**config.mk**
```make
export PLATFORM = asap7
export DESIGN_NAME = la_oa_pipe
export DESIGN_NICKNAME = d
export VERILOG_FILES = /design/src/rtl/la_oa_pipe_pkg.sv /design/src/rtl/la_oa_pipe_stage.sv /design/src/rtl/la_oa_pipe.sv
export SDC_FILE = /design/constraint.sdc
export NUM_CORES = 1
export LEC_CHECK = 0
export ABC_AREA = 1
export BUFFER_PORTS_ARGS = -buffer_cell BUFx2_ASAP7_75t_R
export CAP_MARGIN = 30
export CORE_MARGIN = 1.5
export CORE_UTILIZATION = 50
export CORNER = TC
export CTS_BUF_LIST = BUFx16f_ASAP7_75t_R
export CTS_CLUSTER_DIAMETER = 15
export CTS_CLUSTER_SIZE = 24
export DETAILED_ROUTE_END_ITERATION = 6
export PLACE_DENSITY = 0.77
export SETUP_SLACK_MARGIN = 15.0
export SLEW_MARGIN = 5
export SYNTH_ARGS = -nofsm -noshare
export SYNTH_HDL_FRONTEND = slang
export SYNTH_SLANG_ARGS = --single-unit
```
**constraint.sdc**
```tcl
# times in ps, capacitances in fF
create_clock -name clk -period 240 [get_ports clk]
set_clock_uncertainty 5 [all_clocks]
set_input_delay 24 -clock clk [delete_from_list [all_inputs] [get_ports clk]]
set_output_delay 24 -clock clk [all_outputs]
set_load 0.5 [all_outputs]
```
**src/rtl/la_oa_pipe_pkg.sv**
```systemverilog
// Shared constants and the per-lane Or-And / And-Or evaluation function for la_oa_pipe.
// Optional build macro: LA_OA_PIPE_PERF_EN (adds the stall counter in the top).
package la_oa_pipe_pkg;

    localparam string MODE_OA = "OA";
    localparam string MODE_AO = "AO";
    localparam int    COUNT_W = 32;
    localparam int    MAX_N   = 64;

    typedef enum logic {
        LANE_OA = 1'b0,
        LANE_AO = 1'b1
    } lane_mode_e;

    // Callers pad unused a_lane bits with the reduction's identity: 0 for OA, 1 for AO.
    function automatic logic lane_eval(
        input lane_mode_e       mode,
        input logic [MAX_N-1:0] a_lane,
        input logic             b_lane
    );
        if (mode == LANE_AO) begin
            return (&a_lane) | b_lane;
        end
        return (|a_lane) & b_lane;
    endfunction

endpackage

```
**src/rtl/la_oa_pipe_stage.sv**
```systemverilog
// One valid/ready pipeline register stage; an empty stage accepts even while downstream stalls.
// Optional build macro: LA_OA_PIPE_PERF_EN (not used in this file).
module la_oa_pipe_stage
    import la_oa_pipe_pkg::*;
#(
    parameter int W = 8
) (
    input  logic         clk,
    input  logic         nreset,
    input  logic         i_up_valid,
    output logic         o_up_ready,
    input  logic [W-1:0] i_up_data,
    output logic         o_dn_valid,
    input  logic         i_dn_ready,
    output logic [W-1:0] o_dn_data
);

    logic         r_valid;
    logic [W-1:0] r_data;
    logic         w_load;

    assign o_up_ready = !r_valid || i_dn_ready;
    assign w_load     = i_up_valid && o_up_ready;

    // NOTE: non-blocking assignments keep every stage sampling pre-edge values, so beats advance one stage per edge.
    always_ff @(posedge clk or negedge nreset) begin
        if (!nreset) begin
            r_valid <= 1'b0;
            // NOTE: the data register is reset too, so z reads 0 (not stale data) while out_valid is low after reset.
            r_data  <= '0;
        end else begin
            if (w_load) begin
                r_valid <= 1'b1;
                r_data  <= i_up_data;
            end else if (i_dn_ready) begin
                r_valid <= 1'b0;
            end
        end
    end

    assign o_dn_valid = r_valid;
    assign o_dn_data  = r_data;

endmodule

```
**src/rtl/la_oa_pipe.sv**
```systemverilog
// Multi-lane Or-And (MODE "OA") / And-Or (MODE "AO") array registered through STAGES valid/ready stages.
// Optional build macro: LA_OA_PIPE_PERF_EN adds the saturating stall_count output.
module la_oa_pipe
    import la_oa_pipe_pkg::*;
#(
    parameter int    WIDTH  = 8,
    parameter int    N      = 2,
    parameter int    STAGES = 2,
    parameter string MODE   = "OA",
    parameter string PROP   = "DEFAULT"
) (
    input  logic               clk,
    input  logic               nreset,
    input  logic               in_valid,
    output logic               in_ready,
    input  logic [WIDTH*N-1:0] a,
    input  logic [WIDTH-1:0]   b,
    output logic               out_valid,
    input  logic               out_ready,
    output logic [WIDTH-1:0]   z
`ifdef LA_OA_PIPE_PERF_EN
    ,
    output logic [COUNT_W-1:0] stall_count
`endif
);

    localparam lane_mode_e LP_MODE = (MODE == MODE_AO) ? LANE_AO : LANE_OA;

    if ((MODE != MODE_OA) && (MODE != MODE_AO)) begin : g_bad_mode
        $error("la_oa_pipe: MODE must be \"OA\" or \"AO\"");
    end
    if ((WIDTH < 1) || (N < 1) || (N > MAX_N) || (STAGES < 1)) begin : g_bad_size
        $error("la_oa_pipe: WIDTH, N, STAGES must be >= 1 and N <= MAX_N");
    end
    if (PROP == "") begin : g_bad_prop
        $error("la_oa_pipe: PROP must not be empty");
    end

    // Only the WIDTH-bit results are registered, never the WIDTH*N operand bits.
    logic [WIDTH-1:0] w_lane_z;

    for (genvar i = 0; i < WIDTH; i++) begin : g_lane
        logic [MAX_N-1:0] w_a_lane;

        // NOTE: w_a_lane gets a full default before the partial overwrite, so no latch is inferred.
        always_comb begin
            w_a_lane        = (LP_MODE == LANE_AO) ? '1 : '0;
            w_a_lane[N-1:0] = a[i*N +: N];
        end

        assign w_lane_z[i] = lane_eval(LP_MODE, w_a_lane, b[i]);
    end

    // Element k is the upstream side of stage k; element STAGES is the block output.
    logic             w_valid [STAGES+1];
    logic             w_ready [STAGES+1];
    logic [WIDTH-1:0] w_data  [STAGES+1];

    assign w_valid[0]      = in_valid;
    assign w_data[0]       = w_lane_z;
    assign w_ready[STAGES] = out_ready;

    for (genvar k = 0; k < STAGES; k++) begin : g_stage
        la_oa_pipe_stage #(
            .W (WIDTH)
        ) u_stage (
            .clk        (clk),
            .nreset     (nreset),
            .i_up_valid (w_valid[k]),
            .o_up_ready (w_ready[k]),
            .i_up_data  (w_data[k]),
            .o_dn_valid (w_valid[k+1]),
            .i_dn_ready (w_ready[k+1]),
            .o_dn_data  (w_data[k+1])
        );
    end

    assign in_ready  = w_ready[0];
    assign out_valid = w_valid[STAGES];
    assign z         = w_data[STAGES];

`ifdef LA_OA_PIPE_PERF_EN
    logic [COUNT_W-1:0] r_stall_count;

    always_ff @(posedge clk or negedge nreset) begin
        if (!nreset) begin
            r_stall_count <= '0;
        end else if (out_valid && !out_ready && (r_stall_count != '1)) begin
            r_stall_count <= r_stall_count + COUNT_W'(1);
        end
    end

    assign stall_count = r_stall_count;
`endif

endmodule
```
**asap7_excerpts/config.mk**
```make
# From asap7/config.mk (excerpt)
# The design's config.mk overrides what is set with ?=.
export DONT_USE_CELLS          = *x1p*_ASAP7* *xp*_ASAP7*
export DONT_USE_CELLS          += SDF* ICG*
export MIN_ROUTING_LAYER       ?= M2
export MIN_CLK_ROUTING_LAYER   ?= M4
export MAX_ROUTING_LAYER       ?= M7
```
**asap7_excerpts/tech.lef**
```lef
# From asap7/lef/asap7_tech_1x_201209.lef (excerpt)
LAYER M1
  TYPE ROUTING ;
  DIRECTION VERTICAL ;
  PITCH 0.036 ;
  WIDTH 0.018 ;
END M1
LAYER M2
  TYPE ROUTING ;
  DIRECTION HORIZONTAL ;
  WIDTH 0.018 ;
  PITCH 0.045 0.036 ;
END M2
LAYER M3
  TYPE ROUTING ;
  DIRECTION VERTICAL ;
  PITCH 0.036 ;
  WIDTH 0.018 ;
END M3
LAYER M4
  TYPE ROUTING ;
  DIRECTION HORIZONTAL ;
  PITCH 0.048 ;
  WIDTH 0.024 ;
END M4
LAYER M5
  TYPE ROUTING ;
  DIRECTION VERTICAL ;
  PITCH 0.048 ;
  WIDTH 0.024 ;
END M5
LAYER M6
  TYPE ROUTING ;
  DIRECTION HORIZONTAL ;
  PITCH 0.064 ;
  WIDTH 0.032 ;
END M6
LAYER M7
  TYPE ROUTING ;
  DIRECTION VERTICAL ;
  PITCH 0.064 ;
  WIDTH 0.032 ;
  TYPE ROUTING ;
  DIRECTION VERTICAL ;
END M7
# From asap7/lef/asap7sc7p5t_28_R_1x_220121a.lef (excerpt)
SITE asap7sc7p5t
  CLASS CORE ;
  SIZE 0.054 BY 0.270 ;
END asap7sc7p5t
```
**asap7_excerpts/setRC.tcl**
```tcl
# From asap7/setRC.tcl (excerpt)
# Resistance in kohm and capacitance in fF, per um of wire. Final timing uses extracted values instead.
set_layer_rc -layer M2 -resistance 4.62311E-02 -capacitance 1.84542E-01
set_layer_rc -layer M3 -resistance 3.63251E-02 -capacitance 1.53955E-01
set_layer_rc -layer M4 -resistance 2.03083E-02 -capacitance 1.89434E-01
set_layer_rc -layer M5 -resistance 1.93005E-02 -capacitance 1.71593E-01
set_layer_rc -layer M6 -resistance 1.18619E-02 -capacitance 1.76146E-01
set_layer_rc -layer M7 -resistance 1.25311E-02 -capacitance 1.47030E-01
set_wire_rc -signal -resistance 3.23151E-02 -capacitance 1.73323E-01
set_wire_rc -clock -resistance 5.13971E-02 -capacitance 1.44549E-01
```
**asap7_excerpts/cells.lib**
```liberty
/* Parts of the Liberty data used for synthesis and timing (excerpt, values as in the source). It
   holds, for a selection of cell families, the type with the most total area after synthesis of run
   1. It also covers part of the worst setup path after synthesis of run 1. Delay tables are given
   for some arcs of that path. Further tables are examples, with their first few index points only.
   All files have the units and conditions of the first. Everything else is left out. */
/* asap7/lib/NLDM/asap7sc7p5t_AO_RVT_TT_nldm_211120.lib.gz */
library (asap7sc7p5t_AO_RVT_TT_nldm_211120) {
  delay_model : table_lookup;
  capacitive_load_unit (1,ff);
  leakage_power_unit : "1pW";
  time_unit : "1ps";
  voltage_unit : "1V";
  nom_temperature : 25;
  nom_voltage : 0.7;
  operating_conditions (PVT_0P7V_25C) {
    process : 1;
    temperature : 25;
    voltage : 0.7;
  }
  cell (AO21x1_ASAP7_75t_R) {
    area : 0.08748;
    leakage_power () {
      value : 121.333;
    }
    pin (Y) {
      direction : output;
      function : "(A1 * A2) + (B)";
    }
    pin (A1) {
      direction : input;
      capacitance : 0.556025;
      rise_capacitance : 0.556025;
      fall_capacitance : 0.547479;
    }
    pin (A2) {
      direction : input;
      capacitance : 0.57002;
      rise_capacitance : 0.57002;
      fall_capacitance : 0.56961;
    }
    pin (B) {
      direction : input;
      capacitance : 0.570737;
      rise_capacitance : 0.56451;
      fall_capacitance : 0.570737;
    }
  }
}
/* asap7/lib/NLDM/asap7sc7p5t_INVBUF_RVT_TT_nldm_220122.lib.gz */
library (asap7sc7p5t_INVBUF_RVT_TT_nldm_211120) {
  cell (INVx1_ASAP7_75t_R) {
    area : 0.04374;
    leakage_power () {
      value : 51.1588;
    }
    pin (Y) {
      direction : output;
      function : "!A";
    }
    pin (A) {
      direction : input;
      capacitance : 0.619928;
      rise_capacitance : 0.619928;
      fall_capacitance : 0.619647;
    }
  }
}
/* asap7/lib/NLDM/asap7sc7p5t_OA_RVT_TT_nldm_211120.lib.gz */
library (asap7sc7p5t_OA_RVT_TT_nldm_211120) {
  power_lut_template (power_template_7x7_x1) {
    variable_1 : input_transition_time;
    variable_2 : total_output_net_capacitance;
  }
  cell (OAI21x1_ASAP7_75t_R) {
    area : 0.11664;
    leakage_power () {
      value : 140.085;
    }
    pin (Y) {
      direction : output;
      function : "(!A1 * !A2) + (!B)";
      internal_power () {
        related_pin : "B";
        when : "(!A1 * A2)";
        rise_power (power_template_7x7_x1) {
          index_1 ("5, 10, 20");
          index_2 ("0.72, 1.44");
          values ( \
            "0.340016, 0.343668", \
            "0.330112, 0.336726", \
            "0.325808, 0.327741" \
          );
        }
      }
    }
    pin (A1) {
      direction : input;
      capacitance : 1.1124;
      rise_capacitance : 1.1124;
      fall_capacitance : 1.09705;
    }
    pin (A2) {
      direction : input;
      capacitance : 0.952497;
      rise_capacitance : 0.952497;
      fall_capacitance : 0.952422;
    }
    pin (B) {
      direction : input;
      capacitance : 1.25069;
      rise_capacitance : 1.24855;
      fall_capacitance : 1.25069;
    }
  }
}
/* asap7/lib/NLDM/asap7sc7p5t_SEQ_RVT_TT_nldm_220123.lib */
library (asap7sc7p5t_SEQ_RVT_TT_nldm_220123) {
  power_lut_template (passive_power_template_7x1) {
    variable_1 : input_transition_time;
  }
  cell (DFFASRHQNx1_ASAP7_75t_R) {
    area : 0.37908;
    leakage_power () {
      value : 288.555;
    }
    pin (QN) {
      direction : output;
      function : "IQN";
    }
    pin (CLK) {
      direction : input;
      capacitance : 0.462899;
      rise_capacitance : 0.462899;
      fall_capacitance : 0.461096;
      internal_power () {
        when : "(!D * !RESETN * !SETN * !QN)";
        rise_power (passive_power_template_7x1) {
          index_1 ("5, 10");
          values ( \
            "0.267014, 0.264108" \
          );
        }
      }
    }
    pin (D) {
      direction : input;
      capacitance : 0.561679;
      rise_capacitance : 0.561679;
      fall_capacitance : 0.558755;
    }
    pin (RESETN) {
      direction : input;
      capacitance : 0.73979;
      rise_capacitance : 0.73979;
      fall_capacitance : 0.737324;
    }
    pin (SETN) {
      direction : input;
      capacitance : 1.07945;
      rise_capacitance : 1.07724;
      fall_capacitance : 1.07945;
    }
    ff (IQN,IQNN) {
      clear : "!SETN";
      clocked_on : "CLK";
      next_state : "!D";
      preset : "!RESETN";
    }
  }
}
/* asap7/lib/NLDM/asap7sc7p5t_SIMPLE_RVT_TT_nldm_211120.lib.gz */
library (asap7sc7p5t_SIMPLE_RVT_TT_nldm_211120) {
  lu_table_template (delay_template_7x7_x1) {
    variable_1 : input_net_transition;
    variable_2 : total_output_net_capacitance;
  }
  cell (NAND2x1_ASAP7_75t_R) {
    area : 0.08748;
    leakage_power () {
      value : 91.2355;
    }
    pin (Y) {
      direction : output;
      function : "(!A) + (!B)";
      timing () {
        related_pin : "B";
        timing_sense : negative_unate;
        timing_type : combinational;
        cell_fall (delay_template_7x7_x1) {
          index_1 ("5, 10, 20, 40, 80, 160, 320");
          index_2 ("0.72, 1.44, 2.88, 5.76, 11.52, 23.04, 46.08");
          values ( \
            "6.5223, 8.65977, 12.8212, 21.0656, 37.5115, 70.413, 136.198", \
            "8.14373, 10.2745, 14.4145, 22.6994, 39.1016, 72.107, 137.834", \
            "10.2158, 13.1088, 17.7457, 25.9856, 42.3784, 75.3163, 141.036", \
            "12.9037, 16.8992, 23.1671, 32.7547, 49.335, 82.1571, 147.899", \
            "15.9811, 21.3879, 30.0204, 43.0511, 62.8081, 95.4389, 161.352", \
            "19.2702, 26.6206, 38.4652, 56.308, 82.4591, 122.475, 188.335", \
            "21.6028, 31.7518, 47.6553, 72.2157, 108.6, 161.703, 241.635" \
          );
        }
      }
    }
    pin (A) {
      direction : input;
      capacitance : 0.990183;
      rise_capacitance : 0.990183;
      fall_capacitance : 0.953971;
    }
    pin (B) {
      direction : input;
      capacitance : 0.990331;
      rise_capacitance : 0.988843;
      fall_capacitance : 0.990331;
    }
  }
  cell (NOR2x2_ASAP7_75t_R) {
    area : 0.1458;
    pin (Y) {
      direction : output;
      function : "(!A * !B)";
      timing () {
        related_pin : "A";
        timing_sense : negative_unate;
        timing_type : combinational;
        cell_fall (delay_template_7x7_x1) {
          index_1 ("5, 10, 20, 40, 80, 160, 320");
          index_2 ("1.44, 2.88, 5.76, 11.52, 23.04, 46.08, 92.16");
          values ( \
            "8.76278, 11.2455, 16.0231, 25.4734, 44.2764, 81.7924, 156.787", \
            "10.4477, 12.9059, 17.7242, 27.2258, 45.9804, 83.4659, 158.431", \
            "13.5865, 16.426, 21.2654, 30.7164, 49.3939, 86.9304, 161.945", \
            "18.053, 21.9103, 27.9938, 37.7915, 56.8479, 94.0475, 168.771", \
            "24.284, 29.2631, 37.7358, 50.7992, 71.1425, 108.77, 183.167", \
            "32.8852, 39.7277, 51.1371, 69.0059, 96.1744, 137.75, 212.391", \
            "44.9719, 53.9471, 69.1675, 93.7369, 130.099, 186.405, 269.296" \
          );
        }
      }
    }
    pin (A) {
      direction : input;
      capacitance : 1.93079;
      rise_capacitance : 1.86264;
      fall_capacitance : 1.93079;
    }
    pin (B) {
      direction : input;
      capacitance : 2.05083;
      rise_capacitance : 2.05083;
      fall_capacitance : 2.04352;
    }
  }
}
```
After elaboration in Yosys (flattened, before gate mapping)
Cells that the tools add are included.

Output and inout port bits: 10. Bits in latches: 0. Bits in read-only memories: 0. Bits of input ports: 28. Bits in writable memories: 0. Register bits: 18. Memories kept: 0. Logic and storage cells: 32.

$mul: 0. Multiplexer cells: 4. $add $sub $neg: 0. Bitwise operators: 8. Magnitude comparators: 0. Equality and inequality tests: 0. Shifts and indexed selects: 0. Div/mod/pow operators: 0. Reductions and logical operators: 16.

Operators with widths (number): $reduce_or A2 Y1 (8); $and A1 B1 Y1 (8); $mux W1 (4); $reduce_bool A2 Y1 (2); $logic_and A1 B1 Y1 (2); $logic_not A1 Y1 (2); $logic_or A1 B1 Y1 (2).

Logic depth before layout (Yosys ltp)
Gate-level depths: netlist of run 1.

Word-level depth: 5. Gate-level depth with buffers: 4. Gate-level depth less buffers: 4.

Modules after synthesis
A second synthesis of run 1 with hierarchy kept.

Cell total of the unflattened synthesis: 132. Area, all modules: 15.863 µm².

Modules (own cells, without submodules): la_oa_pipe_stage (times used 2, area an instance 6.765 µm², cells each 50); la_oa_pipe (times used 1, area an instance 2.333 µm², cells each 32).

Worst setup path after synthesis of run 1
OpenSTA, ideal clock, no wires.

Path kind: reg2reg. Start: reg g_stage[1].u_stage.r_valid. End: reg g_stage[0].u_stage.r_data[0]. Clock period less this slack: 211.3 ps. Data arrival time: 182.5 ps. Required time: 211.2 ps. Cell stages (with the launch flop): 5. Library setup time: 23.8 ps. Path buffers: 0. Setup slack: 28.7 ps. Cells stage by stage: DFFASRHQNx1 -> NOR2x2 -> AOI21x1 -> NAND2x1 -> NAND2x1.

Word-level cells in the longest chain between the ends: 4.

Ends and longest elaborated chain: start: declaration (RTL line la_oa_pipe_stage.sv:18) `logic r_valid;`; start signal: assignment (RTL line la_oa_pipe_stage.sv:28) `r_valid <= 1'b0;`; start signal: assignment (RTL line la_oa_pipe_stage.sv:33) `r_valid <= 1'b1;`; start signal: assignment (RTL line la_oa_pipe_stage.sv:36) `r_valid <= 1'b0;`; $logic_not A1 Y1 (RTL line la_oa_pipe_stage.sv:22) `assign o_up_ready = !r_valid || i_dn_ready;`; $logic_or A1 B1 Y1 (2 in series) (RTL line la_oa_pipe_stage.sv:22); $logic_and A1 B1 Y1 (RTL line la_oa_pipe_stage.sv:23) `assign w_load = i_up_valid && o_up_ready;`; end signal: assignment (RTL line la_oa_pipe_stage.sv:34) `r_data <= i_up_data;`; end: declaration (RTL line la_oa_pipe_stage.sv:19) `logic [W-1:0] r_data;`.

No other way between the ends. A chain may end at the register's enable or synchronous reset.

Worst setup path after layout of run 1
Same ends and word-level chain as after synthesis.

Cells and area after synthesis of run 1, for the excerpt's cell types
Cells by type: DFFASRHQNx1 (number 18, area of all instances 6.823 µm²); OAI21x1 (number 24, area of all instances 2.799 µm²); NAND2x1 (number 16, area of all instances 1.400 µm²); INVx1 (number 20, area of all instances 0.875 µm²); AO21x1 (number 3, area of all instances 0.262 µm²); NOR2x2 (number 1, area of all instances 0.146 µm²); types not in the excerpt (7) (number 14, area of all instances 1.429 µm²); total (number 96, area of all instances 13.734 µm²).

Slew, load and delay along the worst setup path after synthesis of run 1
OpenSTA, ideal clock, no wires.

Path kind: reg2reg. Clock arrival at the launching flip-flop: 0.0 ps.

Arc by arc: DFFASRHQNx1 (pins CLK -> QN, transitions rise -> rise, input slew 0.0 ps, output load 3.80 fF, cell delay 67.8 ps, output arrival 67.8 ps); NOR2x2 (pins A -> Y, transitions rise -> fall, input slew 47.0 ps, output load 9.13 fF, cell delay 35.8 ps, output arrival 103.5 ps); AOI21x1 (pins A2 -> Y, transitions fall -> rise, input slew 42.5 ps, output load 7.91 fF, cell delay 48.3 ps, output arrival 151.8 ps); NAND2x1 (pins B -> Y, transitions rise -> fall, input slew 76.2 ps, output load 0.99 fF, cell delay 17.7 ps, output arrival 169.5 ps); NAND2x1 (pins B -> Y, transitions fall -> rise, input slew 22.3 ps, output load 0.56 fF, cell delay 13.0 ps, output arrival 182.5 ps).

Data arrival time: 182.5 ps. Required time: 211.2 ps. Setup slack: 28.7 ps.

==> results.json, run 1 <==
{
  "port_buffers": 37,
  "status": "finished, final reports clean",
  "final.setup.tns_ps": 0,
  "first_global_vias": 934,
  "synthTopCellsByCount": "OAI21x1 (24), INVx1 (20), DFFASRHQNx1 (18)",
  "wire_per_inst_um": 1.37,
  "synthCells": 96,
  "cp-start-kind": "register",
  "slew_viol_final": 0,
  "post-place-ws_ps": 36.6,
  "totalWireLength_um": 272,
  "maxCapViolCount": 0,
  "crit_required_ps": 252,
  "grt_overflow": 0,
  "powerDensity_mw_per_mm2": 14500,
  "grt_max_degree": 19,
  "nFillCells": 129,
  "endpoint_kind": "register",
  "gp_congestion": 0.483,
  "min_from": "in_valid",
  "drt_iter0_markers": 28,
  "syn_area_per_cell_um2": 0.143,
  "final-seq-area_um2": 6.82,
  "maxSlewHeadroom": 0.729,
  "drc_errors": 0,
  "synth_warnings": 1,
  "synth_area_um2": 13.7,
  "grt_pass1_wl_um": 427,
  "fin_ws_ps": 21.3,
  "rsz0062_at_grt": "no",
  "ys_seq_elements": 18,
  "rr_startpoint": "g_stage[1].u_stage.o_dn_valid$_DFFE_PN0P_",
  "top_layer": "M5",
  "path_cells": "BUFx3 -> NOR2x2 -> AOI21x1 -> NAND2x1 -> NAND2x1",
  "dp_hpwl_um": 214,
  "synth_top_area_frac": 0.497,
  "critPathLaunch": "g_stage[1].u_stage.o_dn_valid$_DFFE_PN0P_",
  "fin_nets": 191,
  "power.leakage_nw": 13.4,
  "tightest_slew_ps": 86.6,
  "worstPathMaxFanout": 8,
  "die_area_um2": 67.9,
  "synthSimpleGateAreaFrac": 0.124,
  "wirelength_m2_um": 91,
  "cp_slowest_cell": "DFFASRHQNx1",
  "cts_tree": "built",
  "cts_inserted_buffers": 3,
  "synth_compound_area_frac": 0.291,
  "drive_above_1_share": 0.383,
  "path_delay_family": "flip-flops",
  "ys.flop_type": "DFFASRHQNx1",
  "num_antenna_cells": 0,
  "vias": 1022,
  "drt_first_pass_iters": 2,
  "max_stage_delay_ps": 73,
  "clock_sinks": 18,
  "area_growth_pct": 45.7,
  "multi_input_area_um2": 5.83,
  "track_usage": 0.0495,
  "cts.clk_slew.worst_paths_ps": 10,
  "max_freq_mhz": 4570,
  "critical_path_arrival_ps": 231,
  "cts_buffer_depth": 2,
  "ys_seq_area_frac": 0.497,
  "hold_class": "in2reg",
  "ir_drop_v": 0.00772,
  "crit_top_cell": "NAND2x1",
  "root_buffer": "BUFx16f",
  "antenna_left": 0,
  "htreeDepth": 1,
  "path_buf_inv": 1,
  "die_x_um": 8.24,
  "dr_wl_m4_um": 45,
  "viasPerCell": 5.16,
  "core_um2": 25.2,
  "pin_count": 38,
  "wl_m3_um": 117,
  "row_count": 18,
  "ys_types": 13,
  "synthAdderAreaFrac": 0,
  "crit_type": "reg2reg",
  "clk_latency_ps": 36,
  "die_y_um": 8.24,
  "finalCriticalPeriod_ps": 219,
  "synth_comb_area_leader": "compound AO/OA/AOI/OAI gates",
  "finalHoldViolations": 0,
  "synth-async-reset-ratio": 1.00,
  "start_util": 0.545,
  "finalCritPeriodShare": 0.911,
  "synthTopCellsByArea": "DFFASRHQNx1 (50%), OAI21x1 (20%), NAND2x1 (10%), INVx1 (6.4%), OA21x2 (5.9%)",
  "synthMostInstantiatedCell": "OAI21x1",
  "synth_xor_area_frac": 0,
  "synth_area_leader_cell": "DFFASRHQNx1",
  "setup_viol": 0
}
==> logic make-up after synthesis <==
group                  count (synthesis)
other                                  1
and+or+nand+nor                       18
buffers and inverters                 23
DFF                                   18
AOI/OAI and AO/OA                     36
==> layout make-up <==
cell class              instances  area share
inverters                      21      0.0466
repair buffers                 47       0.178
clock inverters                 1     0.00292
clock buffers                   3      0.0481
tie cells                      18      0.0394
well taps                      36      0.0525
flip-flops and latches         18       0.341
multi-input cells              54       0.292
==> where the power goes <==
group / switching (mW) / internal (mW) / total (mW)
sequential: 0.00763 / 0.0882 / 0.0959
clock: 0.0354 / 0.0875 / 0.123
combinational: 0.0391 / 0.0323 / 0.0714
total: 0.0821 / 0.208 / 0.290
==> layout by cell type, fill, tap and decap left out <==
cell type and instances:
NOR2x2 1, BUFx16f 3, AO21x1 3, BUFx3 9, NOR3x2 1, INVx1 20
OA21x2 8, DFFASRHQNx1 18, INVx2 2, AOI21x1 1, TIEHIx1 18, OAI21x1 24
BUFx2 38, NAND2x1 16
==> worst paths after layout <==
path | depth (start not counted) | slack, ps | end
min in group asynchronous | 2 | 7 | g_stage[0].u_stage.o_dn_data[6]$_DFFE_PN0P_
worst max-delay path | 5 | 21 | g_stage[0].u_stage.o_dn_data[0]$_DFFE_PN0P_
worst min register to register | 1 | 50 | g_stage[1].u_stage.o_dn_data[3]$_DFFE_PN0P_
worst min-delay path | 2 | 6 | g_stage[0].u_stage.o_dn_valid$_DFFE_PN0P_
max in group asynchronous | 2 | 203 | g_stage[1].u_stage.o_dn_data[0]$_DFFE_PN0P_
worst max register to register | 5 | 21 | g_stage[0].u_stage.o_dn_data[0]$_DFFE_PN0P_
==> what timing repair did <==
action	in CTS	in global routing
gates resized for setup	1	0
endpoints found under the setup margin	1	1
setup buffers	1	6
hold buffers	1	0
hold endpoints to repair	18	0
pin swaps	0	1
==> state kept, by name, indices dropped and copies added, names as in the netlist <==
name,count
g_stage.u_stage.o_dn_valid,2
g_stage.u_stage.o_dn_data,16
==> worst reg2reg max path, stage by stage (launching register included) <==
cell and delay (ps):
DFFASRHQNx1 73, BUFx3 29, NOR2x2 12, AOI21x1 44, NAND2x1 22, NAND2x1 15
==> metrics by stage <==
stage / instance area (µm²) / cells / utilization / power (mW) / hold slack [ps]
2_1_floorplan: 14.5 / 113 / - / 0.141 / -2.16
3_3_place_gp: 18.2 / 186 / 0.721 / 0.163 / 31.6
3_5_place_dp: 18.2 / 186 / 0.721 / 0.164 / 32.0
4_1_cts: 19.5 / 192 / 0.773 / 0.288 / 6.48
5_1_grt: 20.0 / 198 / 0.794 / 0.300 / 6.36
6_report: 20.0 / 198 / 0.794 / 0.290 / 6.20
==> per-layer routing <==
metal  vias to the layer above  GRT usage
M7                           -          0
M6                           0          0
M5                           0     0.0308
M4                          18     0.0309
M3                          85     0.0865
M2                         506     0.0982
M1                         413          -
(Power assumes the default switching activity.)
==> inputs of run 2 (changes only) <==
--- a/config.mk
+++ b/config.mk
@@ -16,7 +16,7 @@
 export CTS_CLUSTER_SIZE = 24
 export DETAILED_ROUTE_END_ITERATION = 6
 export PLACE_DENSITY = 0.77
-export SETUP_SLACK_MARGIN = 15.0
+export SETUP_SLACK_MARGIN = 30.0
 export SLEW_MARGIN = 5
 export SYNTH_ARGS = -nofsm -noshare
 export SYNTH_HDL_FRONTEND = slang
==> run 2 against run 1 <==
Net effect:
- first-iteration DRC count is 54% lower
- maximum frequency rose by 8.4%
- non-clock buffer count down 4
- critical path depth down 2
- wire length fell by 0.37%
- critical path type is now reg2out
- final area fell by 1.4%
- via count down 3.0%
- global-route usage rose by 0.27 points
- largest cell class unchanged
- flip-flop and latch count did not move
- clock power about the same
- register-to-register slack gained 18 ps
- highest routed layer unchanged
- worst hold slack better by 0.20 ps
==> results.json, run 2 (synthesized netlist as in run 1, its figures left out) <==
{
  "num_antenna_cells": 0,
  "drt_iter0_markers": 13,
  "regToRegSetupSlack_ps": 39,
  "max_stage_delay_ps": 78,
  "antenna_left": 0,
  "cts_buffer_depth": 2,
  "fin_nets": 187,
  "die_area_um2": 67.9,
  "grt_pass1_wl_um": 450,
  "max_freq_mhz": 4960,
  "final_area_um2": 19.7,
  "finalCriticalPeriod_ps": 202,
  "port_buffers": 37,
  "finalCritPeriodShare": 0.841,
  "layout.cells.non_filler": 194,
  "path_delay_family": "flip-flops",
  "die_y_um": 8.24,
  "totalWireLength_um": 271,
  "crit_type": "reg2out",
  "worstPathMaxFanout": 5,
  "path_buf_inv": 2,
  "ir_drop_v": 0.0106,
  "drt_first_pass_iters": 2,
  "dp_hpwl_um": 216,
  "critPathLaunch": "g_stage[0].u_stage.o_dn_valid$_DFFE_PN0P_",
  "endpoint_kind": "primary output",
  "root_buffer": "BUFx16f",
  "cts.clk_slew.worst_paths_ps": 10,
  "pin_count": 38,
  "power.internal_uw": 207,
  "track_usage": 0.0522,
  "post-route-util": 0.783,
  "clock_sinks": 18,
  "viasPerCell": 5.11,
  "start_util": 0.545,
  "path_cells": "NOR3x2 -> INVx1 -> BUFx2",
  "vias": 991,
  "final_cell_mix": "BUFx2 (38), OAI21x1 (24), INVx1 (20)",
  "wire_per_inst_um": 1.40,
  "dp_cells": 187,
  "largest_register_ffs": 16,
  "hold_class": "in2async",
  "slew_viol_final": 0,
  "rsz0062_at_grt": "no",
  "cp-start-kind": "register",
  "power.leakage_nw": 12.9,
  "sequentialPowerShare": 0.334,
  "row_count": 18,
  "area_growth_pct": 43.6,
  "grt_overflow": 0,
  "first_global_vias": 955,
  "p_sw_uw": 81.3,
  "final_common_cell": "BUFx2",
  "tightest_slew_ps": 81.2,
  "setup_viol": 0,
  "cp_slowest_cell": "DFFASRHQNx1",
  "cts_tree": "built",
  "drive_above_1_share": 0.373,
  "die_x_um": 8.24,
  "drc_errors": 0,
  "gp_congestion": 0.494,
  "status": "finished, final reports clean",
  "crit_required_ps": 211,
  "maxCapViolCount": 0,
  "combPwrFrac": 0.241,
  "critical_path_arrival_ps": 173,
  "rr_startpoint": "g_stage[0].u_stage.o_dn_valid$_DFFE_PN0P_",
  "finalHoldViolations": 0,
  "place_area_um2": 18.3,
  "core_um2": 25.2,
  "powerDensity_mw_per_mm2": 14600,
  "grt_max_degree": 19,
  "final.setup.tns_ps": 0,
  "power_frac_clock": 0.425,
  "cts_inserted_buffers": 3,
  "swShare": 0.282,
  "clk_latency_ps": 36,
  "htreeDepth": 1,
  "maxSlewHeadroom": 0.746
}
[run 2: cell count changes in the layout (fill, tap and decap cells not counted)]
cell / before / now
AO21x1: 3 / 2
AO21x2: 0 / 1
BUFx3: 9 / 4
BUFx6f: 0 / 1
[run 2: routing by layer]
metal,routed length (µm),track usage
M6,0,0
M2,93,0.104
M3,117,0.0929
M5,19,0.0338
M7,0,0
M4,41,0.0291
[run 2: final timing paths]
check / endpoint / cells after the start
min in group clk: g_stage[0].u_stage.o_dn_valid$_DFFE_PN0P_ / 2
worst max register to register: g_stage[0].u_stage.o_dn_data[1]$_DFFE_PN0P_ / 5
worst min register to register: g_stage[1].u_stage.o_dn_data[0]$_DFFE_PN0P_ / 1
worst max-delay path: in_ready / 3
max in group asynchronous: g_stage[1].u_stage.o_dn_data[4]$_DFFE_PN0P_ / 2
worst min-delay path: g_stage[1].u_stage.o_dn_data[2]$_DFFE_PN0P_ / 2
[run 2: cell type report]
class	count	area, µm²
clock inverter	1	0.0583
clock buffer	3	0.962
sequential	18	6.82
fill	133	5.47
timing repair buffer	43	3.27
tie	18	0.787
inverter	21	0.933
multi-input combinational	54	5.85
tap	36	1.05
[run 2: worst register-to-register path, delay by kind of cell (launching register included)]
kind / cells / stage delay [ps]
flip-flops: 1 / 78
AND/OR/NAND/NOR: 2 / 24
AO/OA/AOI/OAI: 1 / 20
buffers and inverters: 2 / 55
[run 2: power groups by stage]
stage,Clock [mW],Sequential (mW),Combinational (mW)
6_report,0.122,0.0964,0.0694
5_1_grt,0.126,0.0970,0.0740
4_1_cts,0.124,0.0965,0.0691
3_5_place_dp,0,0.0970,0.0675
3_3_place_gp,0,0.0969,0.0668
2_1_floorplan,0,0.0958,0.0453
[run 2: per-stage QoR]
step	power [mW]	worst slack, ps	hold WS (ps)
after floorplan	0.141	29.5	-2.16
after global placement	0.164	37.0	32.0
after detailed placement	0.165	33.0	32.3
after CTS	0.289	26.8	6.94
after global routing	0.297	32.5	7.64
final	0.288	38.2	6.40
[run 2: repair_timing]
item,in CTS,in global routing
hold buffers,1,0
setup buffers,1,1
endpoints found under the setup margin,1,16
endpoints found under the hold margin,18,0
pin swaps,1,1
resized for setup,1,1
==> inputs of run 3 (changes only) <==
==> constraint.sdc (replaced) <==
# times in ps, capacitances in fF
create_clock -name clk -period 200 [get_ports clk]
set_clock_uncertainty 5 [all_clocks]
set_input_delay 20 -clock clk [delete_from_list [all_inputs] [get_ports clk]]
set_output_delay 20 -clock clk [all_outputs]
set_load 0.5 [all_outputs]
==> run 3 against run 2 <==
Net effect:
- register-to-register slack worse by 27 ps
- clock-buffer cell count did not move
- sequential power rose by 18%
- die area did not move
- clock power rose by 21%
- utilization increased by 2.4 points
- critical path depth rose by 3
- final area increased by 3.0%
- wire length up 5.2%
==> results.json, run 3 (synthesized netlist as in run 1, its figures left out) <==
{
  "drc_errors": 0,
  "first_global_vias": 1074,
  "finalCritPeriodShare": 0.942,
  "grt_max_degree": 19,
  "nFillCells": 117,
  "max_freq_mhz": 5310,
  "wl_m3_um": 137,
  "cts_inserted_buffers": 3,
  "fin_nets": 193,
  "clock_sinks": 18,
  "finalCriticalPeriod_ps": 188,
  "cp-start-kind": "register",
  "largest_register_ffs": 16,
  "vias": 1066,
  "wire_per_inst_um": 1.43,
  "powerDensity_mw_per_mm2": 17400,
  "pin_count": 38,
  "reg2reg_to": "g_stage[0].u_stage.o_dn_data[0]$_DFFE_PN0P_",
  "layout.cells.non_filler": 200,
  "finalHoldViolations": 0,
  "gp_congestion": 0.489,
  "drt_first_pass_iters": 2,
  "maxSlewHeadroom": 0.754,
  "slew_viol_final": 0,
  "cts_tree": "built",
  "antenna_left": 0,
  "dp_hpwl_um": 226,
  "wirelength_m2_um": 87,
  "die_area_um2": 67.9,
  "maxCapViolCount": 0,
  "tightest_slew_ps": 78.8,
  "die_x_um": 8.24,
  "final-seq-area_um2": 6.82,
  "multi_input_area_um2": 5.70,
  "dr_wl_m4_um": 43,
  "root_buffer": "BUFx16f",
  "final_common_cell": "BUFx2",
  "endpoint_kind": "register",
  "regToRegSetupSlack_ps": 12,
  "status": "finished, final reports clean",
  "rr_startpoint": "g_stage[1].u_stage.o_dn_valid$_DFFE_PN0P_",
  "worstPathMaxFanout": 8,
  "port_buffers": 37,
  "htreeDepth": 1,
  "ir_drop_v": 0.0112,
  "setup.worst_path.end": "g_stage[0].u_stage.o_dn_data[0]$_DFFE_PN0P_",
  "dp_cells": 191,
  "drive_above_1_share": 0.402,
  "power.leakage_nw": 14.0,
  "row_count": 18,
  "crit_required_ps": 212,
  "viasPerCell": 5.33,
  "start_util": 0.545,
  "num_antenna_cells": 0,
  "crit_type": "reg2reg",
  "clk_latency_ps": 36,
  "track_usage": 0.0543,
  "rsz0062_at_grt": "yes",
  "final.setup.tns_ps": 0,
  "core_um2": 25.2,
  "hold_class": "in2reg",
  "area_growth_pct": 48.0,
  "cts_buffer_depth": 2,
  "grt_pass1_wl_um": 473,
  "setup_viol": 0,
  "final_cell_mix": "BUFx2 (36), OAI21x1 (24), DFFASRHQNx1 (18), TIEHIx1 (18), INVx1 (17)",
  "totalWireLength_um": 285,
  "drt_iter0_markers": 37,
  "critPathLaunch": "g_stage[1].u_stage.o_dn_valid$_DFFE_PN0P_",
  "cts.clk_slew.worst_paths_ps": 10,
  "critical_path_arrival_ps": 200,
  "die_y_um": 8.24,
  "reg2reg_depth": 6,
  "grt_overflow": 0
}
==> run 3: cell types whose count changed in the layout (fill, tap and decap cells not counted), sizes merged <==
cell / change
BUF: +6
==> run 3: critical path, stage by stage (launching register included) <==
cell,delay [ps]
DFFASRHQNx1,62
BUFx3,27
NOR2x2,11
AOI21x1,15
BUFx6f,23
NAND2x1,12
NAND2x1,10
==> run 3: where the power goes <==
group | internal (mW) | leakage, nW | switching, mW
clock network | 0.105 | 1.59 | 0.0433
logic | 0.0419 | 9.37 | 0.0490
registers | 0.106 | 3.03 | 0.00791
==> run 3: per-stage QoR <==
stage	power (mW)	hold WS (ps)	area, µm²	util	setup slack (ps)
5_1_grt	0.363	2.74	20.3	0.807	6.57
3_3_place_gp	0.201	27.6	18.8	0.745	10.3
3_5_place_dp	0.203	28.2	18.8	0.745	8.51
4_1_cts	0.354	1.73	20.3	0.806	12.9
6_report	0.353	2.37	20.3	0.807	11.6
2_1_floorplan	0.170	-6.16	14.5	-	-9.37
==> run 3: per-layer routing <==
layer	vias to the layer above	share of wire	track usage
M5	0	0.060	0.0264
M1	418	-	-
M3	70	0.48	0.109
M7	-	0	0
M4	22	0.15	0.0321
M2	556	0.31	0.0987
M6	0	0	0
==> run 3: worst min-delay path by stage <==
stage	slack, ps	start	endpoint	cells past startpoint
after floorplan	-6	nreset	g_stage[0].u_stage.o_dn_data[0]$_DFFE_PN0P_	0
after global placement	28	nreset	g_stage[0].u_stage.o_dn_data[1]$_DFFE_PN0P_	1
after detailed placement	28	nreset	g_stage[0].u_stage.o_dn_data[1]$_DFFE_PN0P_	1
after CTS	2	in_valid	g_stage[0].u_stage.o_dn_valid$_DFFE_PN0P_	2
after global routing	3	in_valid	g_stage[0].u_stage.o_dn_valid$_DFFE_PN0P_	2
final	2	in_valid	g_stage[0].u_stage.o_dn_valid$_DFFE_PN0P_	2
==> run 3: final cells by class <==
class | instances | area share
flip-flops and latches | 18 | 0.336
multi-input cells | 54 | 0.280
repair buffers | 49 | 0.195
well taps | 36 | 0.0516
inverters | 21 | 0.0481
clock buffers | 3 | 0.0473
tie cells | 18 | 0.0387
clock inverters | 1 | 0.00287
==> run 3: timing repair <==
action                                  in CTS  in global routing
endpoints found under the hold margin       18                  0
gates resized for setup                      5                  1
hold buffers                                 1                  0
setup buffers                                4                  0
pin swaps                                    1                  0
endpoints found under the setup margin      19                 19
